<file path="config.mk">
export PLATFORM = asap7
export DESIGN_NAME = delivery_tracker_flat
export DESIGN_NICKNAME = d
export VERILOG_FILES = /design/src/rtl/delivery_tracker_if.sv /design/src/rtl/delivery_tracker.sv /design/src/flat_wrapper.sv
export SDC_FILE = /design/constraint.sdc
export NUM_CORES = 1
export LEC_CHECK = 0
export BUFFER_PORTS_ARGS = -buffer_cell BUFx2_ASAP7_75t_R
export CAP_MARGIN = 20
export CELL_PAD_IN_SITES_DETAIL_PLACEMENT = 0
export CELL_PAD_IN_SITES_GLOBAL_PLACEMENT = 1
export CORE_MARGIN = 0.5
export CORE_UTILIZATION = 45
export CORNER = BC
export CTS_CLUSTER_SIZE = 20
export DETAILED_ROUTE_END_ITERATION = 6
export GPL_TIMING_DRIVEN = 0
export PLACE_DENSITY_LB_ADDON = 0.2
export SLEW_MARGIN = 10
export SYNTH_ARGS = -nofsm -noshare
export SYNTH_HDL_FRONTEND = slang
export SYNTH_SLANG_ARGS = --single-unit
</file>
<file path="constraint.sdc">
# times in ps, capacitances in fF
create_clock -name clk -period 260 [get_ports clk]
set_input_delay 13 -clock clk [delete_from_list [all_inputs] [get_ports clk]]
set_output_delay 13 -clock clk [all_outputs]
set_load 2 [all_outputs]
</file>
<file path="src/rtl/delivery_tracker_if.sv">
// Ball/outcome strobes in, batting-team status and per-team view totals out.
// The master drives the strobes; the slave (tracker) drives the status.
interface delivery_tracker_if #(
   parameter int unsigned N_TEAMS = 2,
   parameter int unsigned CW      = 9
);
   localparam int unsigned TW = (N_TEAMS > 1) ? $clog2(N_TEAMS) : 1;

   logic          ball_pulse;
   logic [3:0]    delivery_code;
   logic          wicket_pulse;
   logic          next_inning;
   logic          game_over_in;
   logic [TW-1:0] view_team;
   logic [TW-1:0] cur_team;
   logic [CW-1:0] legal_balls;
   logic [5:0]    over_num;
   logic [3:0]    ball_in_over;
   logic          free_hit;
   logic          inning_over;
   logic          game_done;
   logic [CW-1:0] view_balls;
   logic [7:0]    view_extras;
   logic [3:0]    view_wkts;

   modport master (
      output ball_pulse, delivery_code, wicket_pulse, next_inning, game_over_in, view_team,
      input  cur_team, legal_balls, over_num, ball_in_over, free_hit, inning_over, game_done,
             view_balls, view_extras, view_wkts
   );

   modport slave (
      input  ball_pulse, delivery_code, wicket_pulse, next_inning, game_over_in, view_team,
      output cur_team, legal_balls, over_num, ball_in_over, free_hit, inning_over, game_done,
             view_balls, view_extras, view_wkts
   );
endinterface

</file>
<file path="src/rtl/delivery_tracker.sv">
// Counts legal balls, overs, extras and wickets for each innings in turn, tracks free hits,
// and sequences PLAY / BREAK / DONE across N_TEAMS innings.
module delivery_tracker #(
   parameter int unsigned N_TEAMS        = 2,
   parameter int unsigned BALLS_PER_OVER = 6,
   parameter int unsigned MAX_OVERS      = 20,
   parameter int unsigned MAX_WKTS       = 10,
   parameter int unsigned CW             = 9,
   parameter int unsigned WIDE_CODE      = 7,
   parameter int unsigned NOBALL_CODE    = 5
) (
   input logic               clk,
   input logic               rst,
   delivery_tracker_if.slave bus
);
   localparam int unsigned   TW       = (N_TEAMS > 1) ? $clog2(N_TEAMS) : 1;
   localparam logic [TW-1:0] LastTeam = TW'(N_TEAMS - 1);

   typedef enum logic [1:0] {StPlay, StBreak, StDone} state_e;
   state_e state_q, state_d;

   logic [TW-1:0] team_q;
   logic [5:0]    over_q, over_d;
   logic [3:0]    bio_q, bio_d;
   logic          fh_q, fh_d;
   logic [CW-1:0] balls_q  [N_TEAMS];
   logic [7:0]    extras_q [N_TEAMS];
   logic [3:0]    wkts_q   [N_TEAMS];
   logic [CW-1:0] balls_d;
   logic [7:0]    extras_d;
   logic [3:0]    wkts_d;
   logic          is_extra, deliver, start_inning, innings_end;

   assign is_extra     = (bus.delivery_code == 4'(WIDE_CODE)) ||
                         (bus.delivery_code == 4'(NOBALL_CODE));
   // game_over_in wins over a same-cycle delivery or innings change
   assign deliver      = (state_q == StPlay) && bus.ball_pulse && !bus.game_over_in;
   assign start_inning = (state_q == StBreak) && bus.next_inning && !bus.game_over_in;

   always_comb begin
      over_d   = over_q;
      bio_d    = bio_q;
      fh_d     = fh_q;
      balls_d  = balls_q[team_q];
      extras_d = extras_q[team_q];
      wkts_d   = wkts_q[team_q];
      if (deliver) begin
         if (is_extra) begin
            if (extras_d != 8'hff) extras_d = extras_d + 8'd1;
            if (bus.delivery_code == 4'(NOBALL_CODE)) fh_d = 1'b1;
         end else begin
            balls_d = balls_d + CW'(1);
            fh_d    = 1'b0;
            if (bus.wicket_pulse && !fh_q) wkts_d = wkts_d + 4'd1;
            if (bio_q == 4'(BALLS_PER_OVER - 1)) begin
               bio_d  = 4'd0;
               over_d = over_q + 6'd1;
            end else begin
               bio_d = bio_q + 4'd1;
            end
         end
      end
   end

   assign innings_end = deliver && ((over_d == 6'(MAX_OVERS)) || (wkts_d == 4'(MAX_WKTS)));

   always_ff @(posedge clk) begin
      if (!rst) state_q <= StPlay;
      else      state_q <= state_d;
   end

   always_comb begin
      state_d = state_q;
      unique case (state_q)
         StPlay: begin
            if (bus.game_over_in)  state_d = StDone;
            else if (innings_end)  state_d = (team_q == LastTeam) ? StDone : StBreak;
         end
         StBreak: begin
            if (bus.game_over_in)     state_d = StDone;
            else if (bus.next_inning) state_d = StPlay;
         end
         StDone:  state_d = StDone;
         default: state_d = StPlay;
      endcase
   end

   always_comb begin
      bus.inning_over = (state_q != StPlay);
      bus.game_done   = (state_q == StDone);
   end

   always_ff @(posedge clk) begin
      if (!rst) begin
         team_q <= '0;
         over_q <= '0;
         bio_q  <= '0;
         fh_q   <= 1'b0;
         for (int unsigned i = 0; i < N_TEAMS; i++) begin
            balls_q[i]  <= '0;
            extras_q[i] <= '0;
            wkts_q[i]   <= '0;
         end
      end else if (start_inning) begin
         team_q <= team_q + TW'(1);
         over_q <= '0;
         bio_q  <= '0;
         fh_q   <= 1'b0;
      end else if (deliver) begin
         over_q           <= over_d;
         bio_q            <= bio_d;
         fh_q             <= fh_d;
         balls_q[team_q]  <= balls_d;
         extras_q[team_q] <= extras_d;
         wkts_q[team_q]   <= wkts_d;
      end
   end

   assign bus.cur_team     = team_q;
   assign bus.legal_balls  = balls_q[team_q];
   assign bus.over_num     = over_q;
   assign bus.ball_in_over = bio_q;
   assign bus.free_hit     = fh_q;

   always_comb begin
      bus.view_balls  = '0;
      bus.view_extras = '0;
      bus.view_wkts   = '0;
      if (32'(bus.view_team) < N_TEAMS) begin
         bus.view_balls  = balls_q[bus.view_team];
         bus.view_extras = extras_q[bus.view_team];
         bus.view_wkts   = wkts_q[bus.view_team];
      end
   end
endmodule
</file>
<file path="src/flat_wrapper.sv">
// flat-port wrapper written by rule: the top's interface ports become plain ports
module delivery_tracker_flat 
#(
   parameter int unsigned N_TEAMS        = 2,
   parameter int unsigned BALLS_PER_OVER = 6,
   parameter int unsigned MAX_OVERS      = 20,
   parameter int unsigned MAX_WKTS       = 10,
   parameter int unsigned CW             = 9,
   parameter int unsigned WIDE_CODE      = 7,
   parameter int unsigned NOBALL_CODE    = 5
)
  (clk, rst, bus_ball_pulse, bus_delivery_code, bus_wicket_pulse, bus_next_inning, bus_game_over_in, bus_view_team, bus_cur_team, bus_legal_balls, bus_over_num, bus_ball_in_over, bus_free_hit, bus_inning_over, bus_game_done, bus_view_balls, bus_view_extras, bus_view_wkts);
  delivery_tracker_if #(.N_TEAMS(N_TEAMS), .CW(CW)) bus_i ();
  input logic clk;
  input logic rst;
  input wire logic [$bits(bus_i.ball_pulse)-1:0] bus_ball_pulse;
  input wire logic [$bits(bus_i.delivery_code)-1:0] bus_delivery_code;
  input wire logic [$bits(bus_i.wicket_pulse)-1:0] bus_wicket_pulse;
  input wire logic [$bits(bus_i.next_inning)-1:0] bus_next_inning;
  input wire logic [$bits(bus_i.game_over_in)-1:0] bus_game_over_in;
  input wire logic [$bits(bus_i.view_team)-1:0] bus_view_team;
  output wire logic [$bits(bus_i.cur_team)-1:0] bus_cur_team;
  output wire logic [$bits(bus_i.legal_balls)-1:0] bus_legal_balls;
  output wire logic [$bits(bus_i.over_num)-1:0] bus_over_num;
  output wire logic [$bits(bus_i.ball_in_over)-1:0] bus_ball_in_over;
  output wire logic [$bits(bus_i.free_hit)-1:0] bus_free_hit;
  output wire logic [$bits(bus_i.inning_over)-1:0] bus_inning_over;
  output wire logic [$bits(bus_i.game_done)-1:0] bus_game_done;
  output wire logic [$bits(bus_i.view_balls)-1:0] bus_view_balls;
  output wire logic [$bits(bus_i.view_extras)-1:0] bus_view_extras;
  output wire logic [$bits(bus_i.view_wkts)-1:0] bus_view_wkts;
  assign bus_i.ball_pulse = bus_ball_pulse;
  assign bus_i.delivery_code = bus_delivery_code;
  assign bus_i.wicket_pulse = bus_wicket_pulse;
  assign bus_i.next_inning = bus_next_inning;
  assign bus_i.game_over_in = bus_game_over_in;
  assign bus_i.view_team = bus_view_team;
  assign bus_cur_team = bus_i.cur_team;
  assign bus_legal_balls = bus_i.legal_balls;
  assign bus_over_num = bus_i.over_num;
  assign bus_ball_in_over = bus_i.ball_in_over;
  assign bus_free_hit = bus_i.free_hit;
  assign bus_inning_over = bus_i.inning_over;
  assign bus_game_done = bus_i.game_done;
  assign bus_view_balls = bus_i.view_balls;
  assign bus_view_extras = bus_i.view_extras;
  assign bus_view_wkts = bus_i.view_wkts;
  delivery_tracker #(.N_TEAMS(N_TEAMS), .BALLS_PER_OVER(BALLS_PER_OVER), .MAX_OVERS(MAX_OVERS), .MAX_WKTS(MAX_WKTS), .CW(CW), .WIDE_CODE(WIDE_CODE), .NOBALL_CODE(NOBALL_CODE)) u_core (.clk(clk), .rst(rst), .bus(bus_i));
endmodule
</file>
<file path="asap7_excerpts/config.mk">
# Excerpt of asap7/config.mk
# A value set with ?= is a default, which the design's own settings replace.
export DONT_USE_CELLS          = *x1p*_ASAP7* *xp*_ASAP7*
export DONT_USE_CELLS          += SDF* ICG*
export IO_PLACER_H             ?= M4
export IO_PLACER_V             ?= M5
export PLACE_DENSITY ?= 0.60
export MIN_ROUTING_LAYER       ?= M2
export MIN_CLK_ROUTING_LAYER   ?= M4
export MAX_ROUTING_LAYER       ?= M7
</file>
<file path="asap7_excerpts/tech.lef">
# Excerpt of asap7/lef/asap7_tech_1x_201209.lef
LAYER M1
  TYPE ROUTING ;
  DIRECTION VERTICAL ;
  PITCH 0.036 ;
  WIDTH 0.018 ;
END M1
LAYER M2
  TYPE ROUTING ;
  DIRECTION HORIZONTAL ;
  WIDTH 0.018 ;
  PITCH 0.045 0.036 ;
END M2
LAYER M3
  TYPE ROUTING ;
  DIRECTION VERTICAL ;
  PITCH 0.036 ;
  WIDTH 0.018 ;
END M3
LAYER M4
  TYPE ROUTING ;
  DIRECTION HORIZONTAL ;
  PITCH 0.048 ;
  WIDTH 0.024 ;
END M4
LAYER M5
  TYPE ROUTING ;
  DIRECTION VERTICAL ;
  PITCH 0.048 ;
  WIDTH 0.024 ;
END M5
LAYER M6
  TYPE ROUTING ;
  DIRECTION HORIZONTAL ;
  PITCH 0.064 ;
  WIDTH 0.032 ;
END M6
LAYER M7
  TYPE ROUTING ;
  DIRECTION VERTICAL ;
  PITCH 0.064 ;
  WIDTH 0.032 ;
  TYPE ROUTING ;
  DIRECTION VERTICAL ;
END M7
# Excerpt of asap7/lef/asap7sc7p5t_28_R_1x_220121a.lef
SITE asap7sc7p5t
  CLASS CORE ;
  SIZE 0.054 BY 0.270 ;
END asap7sc7p5t
</file>
<file path="asap7_excerpts/setRC.tcl">
# Excerpt of asap7/setRC.tcl
# Resistance in kohm and capacitance in fF, per um of wire. Final timing uses extracted values instead.
set_layer_rc -layer M2 -resistance 4.62311E-02 -capacitance 1.84542E-01
set_layer_rc -layer M3 -resistance 3.63251E-02 -capacitance 1.53955E-01
set_layer_rc -layer M4 -resistance 2.03083E-02 -capacitance 1.89434E-01
set_layer_rc -layer M5 -resistance 1.93005E-02 -capacitance 1.71593E-01
set_layer_rc -layer M6 -resistance 1.18619E-02 -capacitance 1.76146E-01
set_layer_rc -layer M7 -resistance 1.25311E-02 -capacitance 1.47030E-01
set_wire_rc -signal -resistance 3.23151E-02 -capacitance 1.73323E-01
set_wire_rc -clock -resistance 5.13971E-02 -capacitance 1.44549E-01
</file>
<file path="asap7_excerpts/cells.lib">
/* An excerpt, not the whole library; the values are those that the flow read. Cells: for some kinds
   of gate, the type with the most total area after synthesis. Some cells of the worst setup path
   after synthesis are included. Some of that path's arcs have their delay table, in full. Of an
   arc's conditions, only those that set its delay on the path are kept. Further tables are
   examples, with their first few index points only. All files have the units and conditions of the
   first. Everything else is left out. */
/* asap7/lib/NLDM/asap7sc7p5t_AO_RVT_FF_nldm_211120.lib.gz */
library (asap7sc7p5t_AO_RVT_FF_nldm_211120) {
  delay_model : table_lookup;
  capacitive_load_unit (1,ff);
  leakage_power_unit : "1pW";
  time_unit : "1ps";
  voltage_unit : "1V";
  input_threshold_pct_fall : 50;
  input_threshold_pct_rise : 50;
  nom_temperature : 0;
  nom_voltage : 0.77;
  output_threshold_pct_fall : 50;
  output_threshold_pct_rise : 50;
  slew_lower_threshold_pct_fall : 10;
  slew_lower_threshold_pct_rise : 10;
  slew_upper_threshold_pct_fall : 90;
  slew_upper_threshold_pct_rise : 90;
  operating_conditions (PVT_0P77V_0C) {
    process : 1;
    temperature : 0;
    voltage : 0.77;
  }
  lu_table_template (delay_template_7x7_x1) {
    variable_1 : input_net_transition;
    variable_2 : total_output_net_capacitance;
  }
  cell (AO21x1_ASAP7_75t_R) {
    area : 0.08748;
    leakage_power () {
      value : 82.0151;
    }
    pin (Y) {
      direction : output;
      function : "(A1 * A2) + (B)";
      timing () {
        related_pin : "B";
        timing_sense : positive_unate;
        timing_type : combinational;
        when : "(!A1 * A2)";
        cell_fall (delay_template_7x7_x1) {
          index_1 ("5, 10, 20, 40, 80, 160, 320");
          index_2 ("0.72, 1.44, 2.88, 5.76, 11.52, 23.04, 46.08");
          values ( \
            "14.9859, 17.1689, 20.9613, 27.8794, 41.2786, 67.9014, 121.083", \
            "16.1007, 18.2854, 22.0666, 28.9953, 42.4014, 69.0261, 122.209", \
            "18.1893, 20.3957, 24.1997, 31.1317, 44.5267, 71.1549, 124.335", \
            "21.4145, 23.7052, 27.5874, 34.5734, 48.0512, 74.688, 127.859", \
            "26.231, 28.6314, 32.6428, 39.769, 53.2913, 80.0352, 133.199", \
            "33.7709, 36.3984, 40.5847, 47.8101, 61.3779, 88.0961, 141.433", \
            "45.2899, 48.1824, 52.787, 60.49, 74.245, 101.124, 154.347" \
          );
        }
      }
    }
    pin (A1) {
      direction : input;
      capacitance : 0.620008;
    }
    pin (A2) {
      direction : input;
      capacitance : 0.634173;
    }
    pin (B) {
      direction : input;
      capacitance : 0.634463;
    }
  }
}
/* asap7/lib/NLDM/asap7sc7p5t_SIMPLE_RVT_FF_nldm_211120.lib.gz */
library (asap7sc7p5t_SIMPLE_RVT_FF_nldm_250407) {
  lu_table_template (delay_template_7x7) {
    variable_1 : input_net_transition;
    variable_2 : total_output_net_capacitance;
  }
  power_lut_template (power_template_7x7) {
    variable_1 : input_transition_time;
    variable_2 : total_output_net_capacitance;
  }
  cell (AND3x1_ASAP7_75t_R) {
    area : 0.08748;
    cell_leakage_power : 64.4823;
    leakage_power () {
      value : 64.4823;
    }
    pin (Y) {
      direction : output;
      function : "(A * B * C)";
      internal_power () {
        related_pin : "C";
        rise_power (power_template_7x7) {
          index_1 ("5, 10, 20");
          index_2 ("0.72, 1.44, 2.88");
          values ( \
            "0.362125, 0.371959, 0.383826", \
            "0.351447, 0.361175, 0.373079", \
            "0.34154, 0.347904, 0.358508" \
          );
        }
      }
    }
    pin (A) {
      direction : input;
      capacitance : 0.653322;
    }
    pin (B) {
      direction : input;
      capacitance : 0.612447;
    }
    pin (C) {
      direction : input;
      capacitance : 0.645417;
    }
  }
  cell (OR5x1_ASAP7_75t_R) {
    area : 0.11664;
    pin (Y) {
      direction : output;
      function : "(A) + (B) + (C) + (D) + (E)";
      timing () {
        related_pin : "B";
        timing_sense : positive_unate;
        timing_type : combinational;
        cell_fall (delay_template_7x7) {
          index_1 ("5, 10, 20, 40, 80, 160, 320");
          index_2 ("0.72, 1.44, 2.88, 5.76, 11.52, 23.04, 46.08");
          values ( \
            "27.619, 30.7983, 35.9428, 44.4365, 59.1657, 86.4458, 139.865", \
            "28.5754, 31.7457, 36.8997, 45.3924, 60.125, 87.4072, 140.828", \
            "30.6456, 33.8186, 38.9584, 47.469, 62.2066, 89.4968, 142.914", \
            "34.6986, 37.9151, 43.0967, 51.6327, 66.4131, 93.7311, 147.138", \
            "40.9411, 44.2135, 49.5397, 58.2588, 73.3213, 100.796, 154.209", \
            "51.028, 54.4637, 59.9284, 68.7626, 83.8118, 111.597, 165.28", \
            "67.393, 71.1619, 77.0051, 86.16, 101.471, 129.184, 182.915" \
          );
        }
      }
    }
    pin (A) {
      direction : input;
      capacitance : 0.56734;
    }
    pin (B) {
      direction : input;
      capacitance : 0.522478;
    }
    pin (C) {
      direction : input;
      capacitance : 0.520474;
    }
    pin (D) {
      direction : input;
      capacitance : 0.52088;
    }
    pin (E) {
      direction : input;
      capacitance : 0.561649;
    }
  }
}
/* asap7/lib/NLDM/asap7sc7p5t_SEQ_RVT_FF_nldm_220123.lib */
library (asap7sc7p5t_SEQ_RVT_FF_nldm_220123) {
  power_lut_template (passive_power_template_7x1) {
    variable_1 : input_transition_time;
  }
  cell (DFFHQNx1_ASAP7_75t_R) {
    area : 0.2916;
    leakage_power () {
      value : 150.698;
    }
    pin (QN) {
      direction : output;
      function : "IQN";
    }
    pin (CLK) {
      direction : input;
      capacitance : 0.52201;
      internal_power () {
        when : "(!D * !QN)";
        fall_power (passive_power_template_7x1) {
          index_1 ("5, 10");
          values ( \
            "0.729938, 0.724046" \
          );
        }
      }
    }
    pin (D) {
      direction : input;
      capacitance : 0.62135;
    }
    ff (IQN,IQNN) {
      clocked_on : "CLK";
      next_state : "!D";
    }
  }
}
</file>
# Word-level counts from Yosys, hierarchy flattened
# Memory sizes are Yosys's and may differ from the RTL's. A register that Yosys moved wholly into a read port is not among the register bits.
# Index checks and enable logic that the tools add are counted.
# totals
ram_bits	42
output_inout_bits	44
elab_cells	86
ff_bits	14
in_bits	11
romBits	0
memories	3
latchBits	0
# memory_table
memory	words	width	read_ports	rd_ports_with_merged_regs	write_ports	line	source
u_core.balls_q	2	9	2	1	2	delivery_tracker.sv:26	logic [CW-1:0] balls_q [N_TEAMS];
u_core.extras_q	2	8	2	1	2	delivery_tracker.sv:27	logic [7:0] extras_q [N_TEAMS];
u_core.wkts_q	2	4	2	1	2	delivery_tracker.sv:28	logic [3:0] wkts_q [N_TEAMS];
# classes
reduce_logical	19
n_addsub	6
div	0
order_cmp	0
n_bitwise	2
n_eq_ne	11
n_mul	0
muxes	40
n_shift	0
# ops
cell	n
8-bit two-way mux	4
9-bit two-way mux	3
4-bit two-way mux	5
1-bit two-way mux	19
6-bit two-way mux	3
4-bit by 3-bit equality test with 1-bit output, second input constant	3
2-bit two-way mux	5
9-bit by 1-bit adder with 9-bit output, second input constant	1
9-bit OR reduction	1
4-bit by 1-bit adder with 4-bit output, second input constant	2
8-bit by 1-bit adder with 8-bit output, second input constant	1
8-bit inequality test, second input constant	1
8-bit OR reduction	1
6-bit by 1-bit adder with 6-bit output, second input constant	1
6-bit by 5-bit equality test with 1-bit output, second input constant	1
1-bit logical AND	6
2-bit case mux with 3 select lines	1
2-bit AND reduction	3
4-bit equality test, second input constant	1
4-bit OR reduction	1
3-bit by 2-bit inequality test with 1-bit output, second input constant	1
3-bit inequality test, second input constant	1
2-bit by 1-bit equality test with 1-bit output, second input constant	1
2-bit equality test, second input constant	1
8 further kinds	11

# Longest topological paths before layout
# depth
depth_word	11
mapped_depth	9
ltp_nobuf	7

# Worst setup path before layout
# Ideal clock, no wire load.
# synth_timing
path_type	reg2reg
from	register with a tool-made name
to	memory u_core.balls_q[1][8]
n_path_buf	1
arrival_ps	223.2
setup_time_ps	15.0
synth_period_minus_slack_ps	238.3
stages_incl_launch_ff	9
setup_slack_ps	21.7
cell_sequence	DFFHQNx1 -> BUFx6f -> AND2x4 -> AO21x1 -> OR5x1 -> OR5x1 -> OR2x2 -> XNOR2x1 -> AO21x2
# synth_rtl
item	line
to (decl)	delivery_tracker.sv:26

# Use of the excerpt's cells after synthesis
# synth_cells_by_type
cell	n	area_um2
DFFHQNx1	57	16.621
AND3x1	60	5.249
AO21x1	54	4.724
OR5x1	4	0.467
types not in the excerpt (27)	281	24.101
total	456	51.161

# Slew, load and delay along the worst setup path after synthesis
# Ideal clock, no wire load.
# synth_launch
path_type	reg2reg
launch_clk_at_ps	0.0
# synth_arcs
cell	arc	edges	input_transition_ps	fanout	load_cap_fF	arc_delay_ps	out_arrival_ps
DFFHQNx1	CLK -> QN	rise -> fall	0.0	6	5.03	46.6	46.6
BUFx6f	A -> Y	fall -> fall	34.8	10	8.12	22.6	69.2
AND2x4	B -> Y	fall -> fall	11.2	1	0.63	13.7	82.9
AO21x1	B -> Y	fall -> fall	4.7	3	1.78	18.0	100.9
OR5x1	B -> Y	fall -> fall	12.4	4	3.23	38.4	139.3
OR5x1	E -> Y	fall -> fall	24.3	2	1.49	37.7	177.0
OR2x2	B -> Y	fall -> fall	15.6	1	1.70	19.9	196.9
XNOR2x1	B -> Y	fall -> rise	8.7	2	1.27	9.9	206.7
AO21x2	A2 -> Y	rise -> rise	15.2	1	0.62	16.5	223.2
# synth_path_end
arrival_ps	223.2
required_time_ps	245.0
setup_slack_ps	21.7

==> out/results.ini <==
[floorplan]
initial_core_util_pct=45.90
pin_count=55
coreArea_um2=111.5
die_area_um2=136.0
fp.dieW_um=11.66
die_h_um=11.66
num_rows=39

[synthesis]
synth_seq_area_share_pct=32.49
synth_seq_cells=57
netlist_area_um2=51.16
yosysWarnings=1
ys_types=31
synthFlopType=DFFHQNx1
syn_nets=467
syn_inst=456
async_flop_share_pct=0
avgSynthCellArea_um2=0.1122

[setup_path]
r2r-end=u_core.balls_q[1][8]
required_ps=299
worst_path_most_repeated_cell=OR5x1
crit_chain=BUFx6f > AND2x4 > AO21x1 > OR5x1 > OR5x1 > OR2x2 > XNOR2x1 > AO21x2
cp-end-kind=flip-flop
worst-setup-path-type=flip-flop to flip-flop
regToRegSetupSlack_ps=5
start_kind=flip-flop
cpPeakStageDelay_ps=57
worst-path-stages=8
worstPathMaxFanout=10
rr_worst_depth=8
cp_num_buf_inv=1
cpLargestDelayFamily=simple AND/OR/NAND/NOR gates
slowest_stage=DFFHQNx2
cp.arrival_ps=294

[finish]
n_antenna_cell=0
area_delta_synth_final_pct=15.99
layout_commonest_cell=BUFx2
finalNonFillerCells=607
fin_area_um2=59.34
drive_above_1_share_pct=38.37
mostFrequentLayoutCells=BUFx2 (91), INVx1 (73), AND3x1 (60)
final_nets=535
fin_util_pct=53.24

[drt]
via_per_inst=6.764
wl_m2_um=472
wl_per_cell_um=1.832
routed_wl_um=1112
via_count=4106
detail_route.iter0.violations=31
firstDrtPassIters=4
antenna_left=0
m4_wirelength_um=80
wl_m3_um=528
drc=0

[worst_hold_path]
whs_path_depth=5
hold-path-endpoint=u_core.bus.free_hit
worst_hold_path_type=input pin to flip-flop
hp-start=bus_delivery_code[1]

[timing]
final_max_slew_viol_count=0
fmax_mhz=3918
tightestPinTransition_ps=51.51
setup_ws_ps=4.736
hold_ws_ps=5.553
setup_viol_count_final=0
period_needed_ps=255.3
fin_skew_ps=3.446
rsz0062_at_grt=false
hold_viol=0
setup_tns_ps=0
min_period_over_period_pct=98.18
slew_headroom_pct=83.90

[clocking]
numCtsBuffers=9
clk_pin_slew_ps=22
insertion_delay_ps=45
cts.sinks=57
cts_tree=done
clk_path_buf_depth=2
clock-root-buffer=BUFx2
cts_htree_levels=3
post-cts-setup-buffer-count=0

[placed_design]
gp_congestion=0.5593
place_area_um2=57.30
place_inst=587
dp_hpwl_um=798.1
place_ws_ps=-1.207
numPortBuffers=53

[grt]
grt-ovfl-total=0
grt_pass1_wl_um=1758
grt_start_max_net_pins=11
grt_use_total_pct=10.31
grt_pass1_vias=3737

[pwr]
ir_drop_uv=4136
p_leak_nw=41.86
p_per_area_nw_per_um2=12240
fin_total_pwr_mw=0.7264

[job]
cap_violations=0

[status]
outcome=finished, final reports clean

-- layer usage --
layer  share of wire [%]  vias up  global-route usage, %
M1                     -     1639                      -
M2                    42     2200                  24.94
M3                    47      224                  19.62
M4                   7.2       43                  2.249
M5                   2.7        0                  3.638
M6                     0        0                      0
M7                     0        -                      0
-- worst register-to-register path: cells and delay by family (launching register included) --
| family | cells | stage delay (ps) |
|---|---|---|
| compound gates | 2 | 36 |
| xor+xnor | 1 | 11 |
| buf+inv | 1 | 24 |
| flops | 1 | 57 |
| simple gates | 4 | 121 |
-- worst max path at each step --
stage	start	to	slack (ps)
5_1_grt	flip-flop	u_core.balls_q[1][8]	1
6_report	flip-flop	u_core.balls_q[1][8]	5
3_5_place_dp	flip-flop	u_core.balls_q[0][8]	-1
3_3_place_gp	flip-flop	u_core.balls_q[1][8]	-0.1
2_1_floorplan	flip-flop	u_core.balls_q[1][8]	22
4_1_cts	flip-flop	u_core.balls_q[0][8]	1
-- cell families (layout without fill, tap and decap cells) --
logic type             Yosys count  after routing  synth area share, %
buffers and inverters          101            174                10.43
XOR/XNOR                        18             18                5.700
AO/OA/AOI/OAI                  115            115                22.00
AND/OR/NAND/NOR                165            165                29.38
flip-flops                      57             57                32.49
-- state kept, by name, summed over array words and instances, names as in the netlist, named ones only --
signal / flops
u_core.wkts_q: 8
u_core.balls_q: 18
u_core.bus.ball_in_over: 4
u_core.extras_q: 16
u_core.bus.free_hit: 1
u_core.state_q: 2
u_core.bus.over_num: 6
u_core.bus.cur_team: 1
-- cell usage after synthesis, types with 3 or more instances --
master	n	share of area, %
XNOR2x2	14	4.4
BUFx3	3	0.51
BUFx2	23	3.3
NAND2x1	33	5.6
OR2x2	8	1.4
NOR2x1	8	1.4
OR3x1	14	2.4
AO21x1	54	9.2
AOI21x1	3	0.68
AND3x1	60	10
OR5x1	4	0.91
INVx1	73	6.2
OAI21x1	4	0.91
OR4x1	6	1.2
AND2x2	24	4.1
NAND3x1	3	0.94
OA211x2	8	1.8
DFFHQNx1	57	32
OA21x2	41	8.2
-- final cells by class --
type	instances	area [um^2]
Buffer	27	2.085
Clock buffer	16	1.735
Fill cell	683	52.11
Inverter	74	3.251
Multi-Input combinational cell	298	29.20
Sequential cell	57	16.64
Tap cell	78	2.274
Timing Repair Buffer	57	4.155
-- repair_timing --
action / 4_1_cts / 5_1_grt
setup endpoints to repair: 0 / 4
gates resized for setup: 0 / 1
hold endpoints to repair: 2 / 2
hold buffers: 3 / 1
-- where the power goes --
group	leakage, nW	internal, mW	total [mW]	switching, mW
Sequential	9.44	0.334	0.339	0.00488
Clock	1.34	0.151	0.278	0.127
Combinational	31.1	0.0524	0.110	0.0573
(Power assumes the default switching activity.)
